## src/rtl/eq_pwm_feeder_pkg.sv

```systemverilog
// Shared constants for the equalizer-to-PWM feeder: level format, clip limits, FSM encoding.
// Latency: n/a (package only).
// Backpressure: n/a (package only).
package eq_pwm_feeder_pkg;

    // Output level: unsigned, offset-binary around midscale (silence).
    localparam int                 LEVEL_W  = 20;
    localparam logic [LEVEL_W-1:0] MIDSCALE = 20'h80000;

    // Signed 20-bit clip window applied after the mix is scaled down.
    localparam logic signed [31:0] SAT_MAX  = 32'sd524287;
    localparam logic signed [31:0] SAT_MIN  = -32'sd524288;

    // Mixer FSM encoding.
    localparam logic [1:0] ST_IDLE = 2'd0;
    localparam logic [1:0] ST_MAC  = 2'd1;
    localparam logic [1:0] ST_SAT  = 2'd2;
    localparam logic [1:0] ST_PUSH = 2'd3;

endpackage

```

## src/rtl/eq_sample_fifo.sv

```systemverilog
// Small level buffer between the mixer and the PWM frame pop; show-ahead read data.
// Latency: a push is visible on data/empty the cycle after it is written.
// Backpressure: push ignored when full, pop ignored when empty; push+pop together both apply.
//
// Ports: clk, reset (sync, active-high); push/push_data write side;
//        pop/data read side; full, empty status.
module eq_sample_fifo #(
    parameter int DEPTH = 4,
    parameter int W     = 20
) (
    input  logic         clk,
    input  logic         reset,
    input  logic         push,
    input  logic [W-1:0] push_data,
    input  logic         pop,
    output logic [W-1:0] data,
    output logic         full,
    output logic         empty
);

    localparam int AW = $clog2(DEPTH);

    logic [W-1:0]  mem [DEPTH];
    logic [AW-1:0] wr_ptr;
    logic [AW-1:0] rd_ptr;
    logic [AW:0]   count;
    logic          do_push;
    logic          do_pop;

    assign do_push = push && !full;
    assign do_pop  = pop && !empty;

    always_ff @(posedge clk) begin
        if (reset) begin
            wr_ptr <= '0;
            rd_ptr <= '0;
            count  <= '0;
        end else begin
            if (do_push) wr_ptr <= wr_ptr + AW'(1);
            if (do_pop)  rd_ptr <= rd_ptr + AW'(1);
            case ({do_push, do_pop})
                2'b10:   count <= count + (AW+1)'(1);
                2'b01:   count <= count - (AW+1)'(1);
                default: count <= count;
            endcase
        end
    end

    // Storage carries no reset; occupancy alone decides what is valid.
    always_ff @(posedge clk) begin
        if (do_push) mem[wr_ptr] <= push_data;
    end

    assign data  = mem[rd_ptr];
    assign full  = (count == (AW+1)'(DEPTH));
    assign empty = (count == '0);

endmodule

```

## src/rtl/eq_pwm_feeder.sv

```systemverilog
// Mixes three gained equalizer bands into one PWM level and hands one level per PWM frame.
// Latency: transfer -> FIFO entry 5 cycles; FIFO -> pwm_data at the next frame boundary.
// Backpressure: in_ready low while a mix is in flight or the level FIFO is full.
//
// Ports: clk, reset (sync, active-high); band0..2 signed samples, gain0..2 Q2.2 gains,
//        in_valid/in_ready handshake; pwm_data/pwm_ready level output;
//        sat_flag, underrun_flag sticky status cleared by flag_clr.
module eq_pwm_feeder
    import eq_pwm_feeder_pkg::*;
#(
    parameter int N           = 25,
    parameter int W_IN        = 24,
    parameter int PERIOD_LOG2 = 20,
    parameter int FIFO_DEPTH  = 4
) (
    input  logic                   clk,
    input  logic                   reset,
    input  logic signed [W_IN-1:0] band0,
    input  logic signed [W_IN-1:0] band1,
    input  logic signed [W_IN-1:0] band2,
    input  logic [3:0]             gain0,
    input  logic [3:0]             gain1,
    input  logic [3:0]             gain2,
    input  logic                   in_valid,
    output logic                   in_ready,
    output logic [N-1:0]           pwm_data,
    output logic                   pwm_ready,
    output logic                   sat_flag,
    output logic                   underrun_flag,
    input  logic                   flag_clr
);

    // Three products of W_IN+4 bits each fit comfortably in W_IN+6.
    localparam int ACC_W = W_IN + 6;

    logic [1:0]               state;
    logic [1:0]               band_idx;
    logic signed [W_IN-1:0]   band_q [3];
    logic [3:0]               gain_q [3];
    logic signed [ACC_W-1:0]  acc;
    logic signed [W_IN-1:0]   mac_band;
    logic [3:0]               mac_gain;
    logic signed [W_IN+4:0]   mac_prod;
    logic signed [31:0]       shifted;
    logic [LEVEL_W-1:0]       clipped;
    logic                     clip_hit;
    logic [LEVEL_W-1:0]       level;
    logic [LEVEL_W-1:0]       level_q;
    logic                     transfer;

    logic [LEVEL_W-1:0]       fifo_data;
    logic                     fifo_full;
    logic                     fifo_empty;
    logic                     fifo_push;
    logic                     fifo_pop;

    logic [PERIOD_LOG2-1:0]   frame_cnt;
    logic                     boundary;
    logic [LEVEL_W-1:0]       pwm_level;

    // Gated by reset so the block advertises nothing while held in reset.
    assign in_ready = !reset && (state == ST_IDLE) && !fifo_full;
    assign transfer = in_valid && in_ready;

    always_ff @(posedge clk) begin
        if (transfer) begin
            band_q[0] <= band0;
            band_q[1] <= band1;
            band_q[2] <= band2;
            gain_q[0] <= gain0;
            gain_q[1] <= gain1;
            gain_q[2] <= gain2;
        end
    end

    // One band per MAC cycle through a single multiplier.
    always_comb begin
        mac_band = band_q[0];
        mac_gain = gain_q[0];
        case (band_idx)
            2'd1: begin
                mac_band = band_q[1];
                mac_gain = gain_q[1];
            end
            2'd2: begin
                mac_band = band_q[2];
                mac_gain = gain_q[2];
            end
            default: ;
        endcase
    end

    // Gain is unsigned; a zero MSB keeps the signed multiply correct.
    assign mac_prod = mac_band * $signed({1'b0, mac_gain});

    // Drop the Q2.2 fraction plus the extra headroom, then clip to 20 bits.
    assign shifted = 32'(acc) >>> 6;

    always_comb begin
        clip_hit = 1'b0;
        clipped  = LEVEL_W'(shifted);
        if (shifted > SAT_MAX) begin
            clipped  = LEVEL_W'(SAT_MAX);
            clip_hit = 1'b1;
        end else if (shifted < SAT_MIN) begin
            clipped  = LEVEL_W'(SAT_MIN);
            clip_hit = 1'b1;
        end
    end

    // Signed-to-offset-binary conversion.
    assign level = clipped + MIDSCALE;

    always_ff @(posedge clk) begin
        if (reset) begin
            state    <= ST_IDLE;
            band_idx <= '0;
            acc      <= '0;
            level_q  <= MIDSCALE;
        end else begin
            case (state)
                ST_IDLE: begin
                    if (transfer) begin
                        state    <= ST_MAC;
                        band_idx <= '0;
                        acc      <= '0;
                    end
                end
                ST_MAC: begin
                    acc      <= acc + ACC_W'(mac_prod);
                    band_idx <= band_idx + 2'd1;
                    if (band_idx == 2'd2) state <= ST_SAT;
                end
                ST_SAT: begin
                    level_q <= level;
                    state   <= ST_PUSH;
                end
                ST_PUSH: state <= ST_IDLE;
                default: state <= ST_IDLE;
            endcase
        end
    end

    assign fifo_push = (state == ST_PUSH);

    eq_sample_fifo #(
        .DEPTH (FIFO_DEPTH),
        .W     (LEVEL_W)
    ) u_fifo (
        .clk       (clk),
        .reset     (reset),
        .push      (fifo_push),
        .push_data (level_q),
        .pop       (fifo_pop),
        .data      (fifo_data),
        .full      (fifo_full),
        .empty     (fifo_empty)
    );

    // Frame counter wraps naturally at 2^PERIOD_LOG2.
    always_ff @(posedge clk) begin
        if (reset) frame_cnt <= '0;
        else       frame_cnt <= frame_cnt + PERIOD_LOG2'(1);
    end

    assign boundary = (frame_cnt == '1);
    assign fifo_pop = boundary && !fifo_empty;

    always_ff @(posedge clk) begin
        if (reset) begin
            pwm_level <= MIDSCALE;
            pwm_ready <= 1'b0;
        end else begin
            pwm_ready <= fifo_pop;
            if (fifo_pop) pwm_level <= fifo_data;
        end
    end

    // Set beats clear when both land on the same cycle.
    always_ff @(posedge clk) begin
        if (reset) begin
            sat_flag      <= 1'b0;
            underrun_flag <= 1'b0;
        end else begin
            if (state == ST_SAT && clip_hit) sat_flag <= 1'b1;
            else if (flag_clr)               sat_flag <= 1'b0;
            if (boundary && fifo_empty)      underrun_flag <= 1'b1;
            else if (flag_clr)               underrun_flag <= 1'b0;
        end
    end

    assign pwm_data = {{(N-LEVEL_W){1'b0}}, pwm_level};

endmodule

```

## config.mk

```make
export PLATFORM = ihp-sg13g2
export DESIGN_NAME = eq_pwm_feeder
export DESIGN_NICKNAME = d
export VERILOG_FILES = /design/src/rtl/eq_pwm_feeder_pkg.sv /design/src/rtl/eq_sample_fifo.sv /design/src/rtl/eq_pwm_feeder.sv
export SDC_FILE = /design/constraint.sdc
export NUM_CORES = 1
export LEC_CHECK = 0
export BUFFER_PORTS_ARGS = -buffer_cell sg13g2_buf_2
export CORE_MARGIN = 20
export CORE_UTILIZATION = 55
export CTS_CLUSTER_SIZE = 6
export DETAILED_ROUTE_END_ITERATION = 10
export PLACE_DENSITY_LB_ADDON = 0.3
export SLEW_MARGIN = 20
export SYNTH_ARGS = -nofsm -noshare
export SYNTH_HDL_FRONTEND = slang
export SYNTH_HIERARCHICAL = 1
export SYNTH_SLANG_ARGS = --single-unit
```

## constraint.sdc

```tcl
create_clock -name clk -period 6.26 [get_ports clk]
set_clock_uncertainty 0.15 [all_clocks]
set_input_delay 0.939 -clock clk [delete_from_list [all_inputs] [get_ports clk]]
set_output_delay 0.939 -clock clk [all_outputs]
set_load 0.005 [all_outputs]
```

==> results of run 1 <==
-- final cells by class --
class,count,area share (%)
sequential,270,34.68
timing repair buffer,261,5.494
tie,275,5.233
clock buffer,57,6.265
inverter,55,0.7849
multi-input combinational,1560,47.55
-- worst max-delay path, stage by stage, from the launching register on --
cell	delay (ps)
dfrbpq_1	190
buf_1	210
buf_1	230
buf_1	220
buf_1	230
buf_1	250
mux2_1	220
mux2_1	210
buf_1	160
and3_1	150
or2_1	140
a221oi_1	230
nand2_1	130
and3_1	140
nor2_1	150
mux2_1	200
a22oi_1	140
nor2b_1	80
and2_1	90
a221oi_1	260
a221oi_1	130
nor3_2	150
mux2_1	190
nand4_1	40
-- metal layers --
| metal | GRT usage [%] | vias to the layer above |
|---|---|---|
| Metal2 | 22.00 | 6705 |
| Metal3 | 14.80 | 315 |
| Metal5 | 0 | - |
| Metal4 | 0.07607 | 3 |
| Metal1 | - | 7983 |
-- kinds of logic after synthesis --
kind of cell	synth area share (%)
buffers and inverters	9.069
xor gates and xnor gates	6.141
AOI/OAI and AO/OA	12.10
muxes	15.84
other	0.06309
and+or+nand+nor	18.46
DFF	38.33
-- flip-flops by register name, summed over array words and instances (netlist names), named ones only --
name	cells
acc	30
band_idx	2
band_q	72
frame_cnt	20
gain_q	12
level_q	20
pwm_level	20
pwm_ready	1
sat_flag	1
state	2
u_fifo/count	3
u_fifo/mem	80
u_fifo/rd_ptr	2
u_fifo/wr_ptr	2
underrun_flag	1
-- final timing paths --
kind / from / endpoint / slack, ps
hold reg to reg: acc[20] / acc[20] / 130
hold / removal: acc[20] / acc[20] / 130
setup reg to reg: band_idx[1] / acc[28] / 1850
setup / recovery: band_idx[1] / acc[28] / 1850
-- power by group --
group          total, uW  internal (uW)  switching (uW)
registers           2630           2540            90.6
logic               2570           1090            1480
clock network       1770           1210             560
-- cell usage in the layout, fill, tap and decap left out, types with 61 or more instances in the layout --
master / count
xnor2_1: 104
a22oi_1: 61
nor2_1: 168
buf_2: 111
and2_1: 63
a21oi_1: 110
mux2_1: 257
dfrbpq_1: 270
buf_1: 150
nand3_1: 63
o21ai_1: 145
tiehi: 270
nand2_1: 199
-- metrics by stage --
stage	utilization [%]	total power [uW]
final	62.08	6974
after global routing	62.08	7334
after CTS	62.08	6962
after detailed placement	58.19	5184
after global placement	58.19	5106
after floorplan	-	4922
==> qor.yml, run 1 <==
outcome:
  status: "finished clean"
cells_and_area:
  nets: 2565
  nFillCells: 3104
  diodes: 0
  fin_cells: 2478
  syn_to_final_growth_pct: 10.51
  final_area_sq_um: 38140
  drive_gt1_share_pct: 7.385
  seqCellArea_sq_um: 13230
  multiInputGateArea_sq_um: 18130
sta:
  finalMaxSlewViolations: 0
  fin_hold_ws_ps: 134.7
  tightest_slew_ps: 760.2
  slew_headroom_pct: 69.68
  final-hold-violation-count: 0
  fmax_mhz: 226.7
  fin_crit_ps: 4412
  finalSetupTns_ps: 0
  drv_fanout: 0
  fin_crit_sh_pct: 70.47
  rsz0062_at_grt: "false"
  finalSetupViolations: 0
  layout_setup_ws_ps: 1848
place:
  io_buffers: 111
  place_ws_ps: 1887
  gp_congestion: 0.5414
  place_area_sq_um: 35750
  hpwl_mm: 47.23
  dp_cells: 2421
synth:
  ys_seq_area_share_pct: 38.33
  synthDistinctLibCells: 41
  ys_ff_latch: 270
  netlist_area_sq_um: 34510
  avgSynthCellArea_sq_um: 16.07
  synth_most_common_cell: "dfrbpq_1"
  synth_commonest_cells: "dfrbpq_1 (270), mux2_1 (257), nand2_1 (199), nor2_1 (168), buf_1 (160)"
  synthTopCellsByArea: "dfrbpq_1 (38%), mux2_1 (14%), xnor2_1 (4.4%), nand2_1 (4.2%), o21ai_1 (3.8%)"
  ys.flop_type: "dfrbpq_1"
  synth_top_cell_area_share_pct: 38.33
  synth-warning-count: 6
  yosys.area.top_type: "dfrbpq_1"
  postSynthCellCount: 2148
setup_path:
  cp-end-kind: "flop"
  critPathMaxFanout: 8
  criticalPathCategory: "reg -> reg"
  arrival_ps: 4460
  startpoint_type: "flop"
  reg2reg_depth: 23
  cp_data_required_time_ps: 6310
floorplanning:
  die_x_um: 290.5
  ios: 117
  nWellTaps: 0
  rows: 65
  initial_utilization_pct: 56.17
  fp.coreArea_sq_um: 61440
  die_y_um: 290.5
  die_area_sq_um: 84390
route:
  first_iter_violations: 573
  drt_first_pass_iters: 5
  routed.top_layer: "Metal5"
  ant_nets: 0
  via_count: 15010
  drc_errors: 0
  dr_wl_metal3_mm: 26.61
  wl_metal2_mm: 31.05
  vias_per_cell: 6.056
  wl_per_cell_um: 23.95
  dr_wl_metal4_mm: 1.661
  drt_wl_total_mm: 59.34
worst_hold_path:
  hold_path.class: "reg -> reg"
  whs_path_depth: 2
clock_network:
  cts.repair.resized: 0
  cts.path.max_buffers: 3
  cts_root_buf: "buf_8"
  clock_latency_ps: 320
  clk_pin_slew_worst_paths_ps: 20
  cts_tree: "built"
  cts_hold_buf: 0
  cts_buffers: 54
  cts_sinks: 270
  htree_levels: 3
  cts_setup_buffers: 0
job:
  maxCapViolCount: 0
global_routing:
  grt_pass1_vias: 15110
  grt.total_usage_pct: 9.037
  grt_pass1_wl_mm: 94.64
  antenna_found_initial: 0
  overflow: 0
  grt_max_degree: 9
power_and_ir_drop:
  power_leakage_uw: 1.684
  ir_drop_uv: 4599
  powerDensity_nw_per_um2: 182.8
(Power assumes the default switching activity.)
==> run 2: changes to the inputs <==
--- a/config.mk
+++ b/config.mk
@@ -5,6 +5,7 @@
 export SDC_FILE = /design/constraint.sdc
 export NUM_CORES = 1
 export LEC_CHECK = 0
+export ABC_AREA = 1
 export BUFFER_PORTS_ARGS = -buffer_cell sg13g2_buf_2
 export CORE_MARGIN = 20
 export CORE_UTILIZATION = 55
==> constraint.sdc (replaced) <==
create_clock -name clk -period 4.4 [get_ports clk]
set_clock_uncertainty 0.15 [all_clocks]
set_input_delay 0.66 -clock clk [delete_from_list [all_inputs] [get_ports clk]]
set_output_delay 0.66 -clock clk [all_outputs]
set_load 0.005 [all_outputs]
==> run 2 against run 1 <==
Against the previous run: maximum frequency is 11% higher; worst hold slack better by 3.8 ps; combinational power is 49% higher; critical path type unchanged; critical endpoint is now acc[29].
==> qor.yml, run 2 <==
worst_hold_path:
  min_from: "u_fifo/mem[1][1]"
  hold_path.class: "reg -> reg"
  hold_end: "u_fifo/mem[1][1]"
  whs_path_depth: 2  # unchanged
sta:
  fmax_mhz: 251.0  # +11%
  slew_headroom_pct: 82.72  # +13 points
  layout_setup_ws_ps: 415.7  # -1433 ps
  final-hold-violation-count: 0  # unchanged
  rsz0062_at_grt: "false"
  finalSetupTns_ps: 0  # unchanged
  finalMaxSlewViolations: 0  # unchanged
  tightest_slew_ps: 433.2  # -326.9 ps
  fin_hold_ws_ps: 138.5  # +3.757 ps
  fin_crit_ps: 3984  # -427.4 ps
  finalSetupViolations: 0  # unchanged
  fin_crit_sh_pct: 90.55  # +20 points
  drv_fanout: 0  # unchanged
floorplanning:
  die_x_um: 272.6  # -6.2%
  rows: 60  # -7.7%
  nWellTaps: 0  # unchanged
  fp.coreArea_sq_um: 52690  # -14%
  initial_utilization_pct: 56.45  # +0.28 points
  die_area_sq_um: 74290  # -12%
  die_y_um: 272.6  # -6.2%
  ios: 117  # unchanged
cells_and_area:
  nets: 2647  # +3.2%
  regMostFlops: "u_fifo/mem"
  syn_to_final_growth_pct: 17.79
  diodes: 0  # unchanged
  final_cell_mix: "nand2_1 (420), tiehi (270), dfrbpq_1 (269)"
  layout_commonest_cell: "nand2_1"
  largestRegisters: "u_fifo/mem x80, band_q x72, acc x30"
  largest_reg_flops: 80  # unchanged
  drive_gt1_share_pct: 10.31  # +2.9 points
  fin_cells: 2560  # +3.3%
clock_network:
  cts.path.max_buffers: 3  # unchanged
  clock_latency_ps: 320  # about the same
  cts_sinks: 270  # unchanged
  cts_hold_buf: 0  # unchanged
  cts_buffers: 54  # unchanged
  clk_pin_slew_worst_paths_ps: 30  # about the same
  htree_levels: 3  # unchanged
  cts_root_buf: "buf_8"
  cts_tree: "built"
synth:
  synth_top_cell_area_share_pct: 44.47  # +6.1 points
  synth-warning-count: 6  # unchanged
  ys.flop_type: "dfrbpq_1"
  synthDistinctLibCells: 33  # -20%
  ys_seq_area_share_pct: 44.47  # +6.1 points
  netlist_area_sq_um: 29750  # -14%
  avgSynthCellArea_sq_um: 14.15  # -12%
  synth_most_common_cell: "nand2_1"
  postSynthCellCount: 2102  # -2.1%
  synth_commonest_cells: "nand2_1 (420), dfrbpq_1 (270), inv_1 (206), a21oi_1 (186), o21ai_1 (182)"
  yosys.area.top_type: "dfrbpq_1"
  synthTopCellsByArea: "dfrbpq_1 (44%), nand2_1 (10%), a21oi_1 (5.7%), o21ai_1 (5.6%), nor2_1 (4.3%)"
  ys_ff_latch: 270  # unchanged
place:
  io_buffers: 111  # unchanged
  hpwl_mm: 40.44  # -14%
  gp_congestion: 0.5370  # -0.81%
  dp_cells: 2501  # +3.3%
  place_ws_ps: 450.9  # -1436 ps
route:
  vias_per_cell: 5.423  # -10%
  drt_first_pass_iters: 5  # unchanged
  via_count: 13880  # -7.5%
  drt_wl_total_mm: 50.35  # -15%
  first_iter_violations: 643  # +12%
  ant_nets: 0  # unchanged
  drc_errors: 0  # unchanged
  wl_per_cell_um: 19.67  # -18%
setup_path:
  cp_data_required_time_ps: 4450  # -1860 ps
  slowest_stage: "dfrbpq_1"
  setup.worst_path.start: "band_idx[1]"
  r2r_setup_slack_ps: 420  # -1430 ps
  worstReg2RegStart: "band_idx[1]"
  slowest_delay_ps: 290  # +30 ps
  path_common_cell: "nand2_2"
  cp-end-kind: "flop"
  r2r_end: "acc[29]"
  critPathMaxFanout: 7  # -1
  reg2reg_depth: 41  # +78%
  criticalPathCategory: "reg -> reg"
  arrival_ps: 4040  # -420 ps
  startpoint_type: "flop"
power_and_ir_drop:
  ir_drop_uv: 19300  # +320%
  powerDensity_nw_per_um2: 289.4  # +58%
  power_leakage_uw: 1.304  # -23%
global_routing:
  antenna_found_initial: 0  # unchanged
  grt_pass1_vias: 14100  # -6.7%
  grt.total_usage_pct: 8.887  # -0.15 points
  grt_max_degree: 9  # unchanged
  grt_pass1_wl_mm: 81.77  # -14%
  overflow: 0  # unchanged
job:
  maxCapViolCount: 0  # unchanged
outcome:
  status: "finished clean"
-- run 2: changes by cell type after synthesis, sizes merged, moves of 35 or more --
cell   previous run  this run
nand2           203       484
and2             64        17
mux2            259        65
inv              55       209
a21oi           114       188
o21ai           145       182
nor2b            27        62
buf             260        96
a21o             51        16
-- run 2: worst max path at each step --
stage / to / slack [ps] / cells past startpoint
detailed placement: acc[29] / 450 / 41
finish: acc[29] / 420 / 41
global route: acc[29] / 10 / 43
floorplan: acc[29] / 1110 / 42
global placement: acc[29] / 620 / 43
CTS: acc[29] / 440 / 41
-- run 2: through the flow --
step,total power (uW),area [sq um],util (%)
floorplan,7015,31720,-
global placement,7504,32630,61.93
detailed placement,7620,32630,61.93
CTS,10130,35020,66.47
global route,10760,35040,66.50
finish,10140,35040,66.50
-- run 2: cell type report --
class | count | area, sq um
clock buffer | 57 | 2390
fill | 2632 | 17650
inverter | 209 | 1176
multi-input combinational | 1524 | 14410
sequential | 270 | 13230
tie | 275 | 1996
timing repair buffer | 225 | 1834
-- run 2: logic make-up (layout without fill, tap and decap cells) --
logic type             count (synthesis)  after routing  synth area share [%]
other                                  3            275               0.07320
flip-flops                           270            270                 44.47
AND/OR/NAND/NOR                      897            897                 24.40
buffers and inverters                305            491                 7.003
AO/OA/AOI/OAI                        429            429                 13.60
XOR/XNOR                             133            133                 6.491
multiplexers                          65             65                 3.965
-- run 2: power by group --
part,internal (uW),total [uW],switching (uW)
clock network,1720,2500,779
logic,1580,3830,2250
registers,3650,3800,152
total,6960,10100,3180
-- run 2: routing by layer --
layer	vias up	GRT usage [%]	routed length (um)
Metal4	6	0.02911	1302
Metal3	263	14.79	22440
Metal2	5996	21.36	26590
Metal1	7618	-	-
Metal5	-	0	16
-- run 2: timing repair --
item / in CTS / in global routing
resized for setup: 0 / 1
setup endpoints to repair: 0 / 1
setup buffers: 0 / 2
-- run 2: critical path, delay by kind of cell, from the launching register on --
kind / cells / cell delay (ps)
xor+xnor: 4 / 740
buf+inv: 2 / 370
simple gates: 34 / 2240
compound gates: 1 / 70
flops: 1 / 290
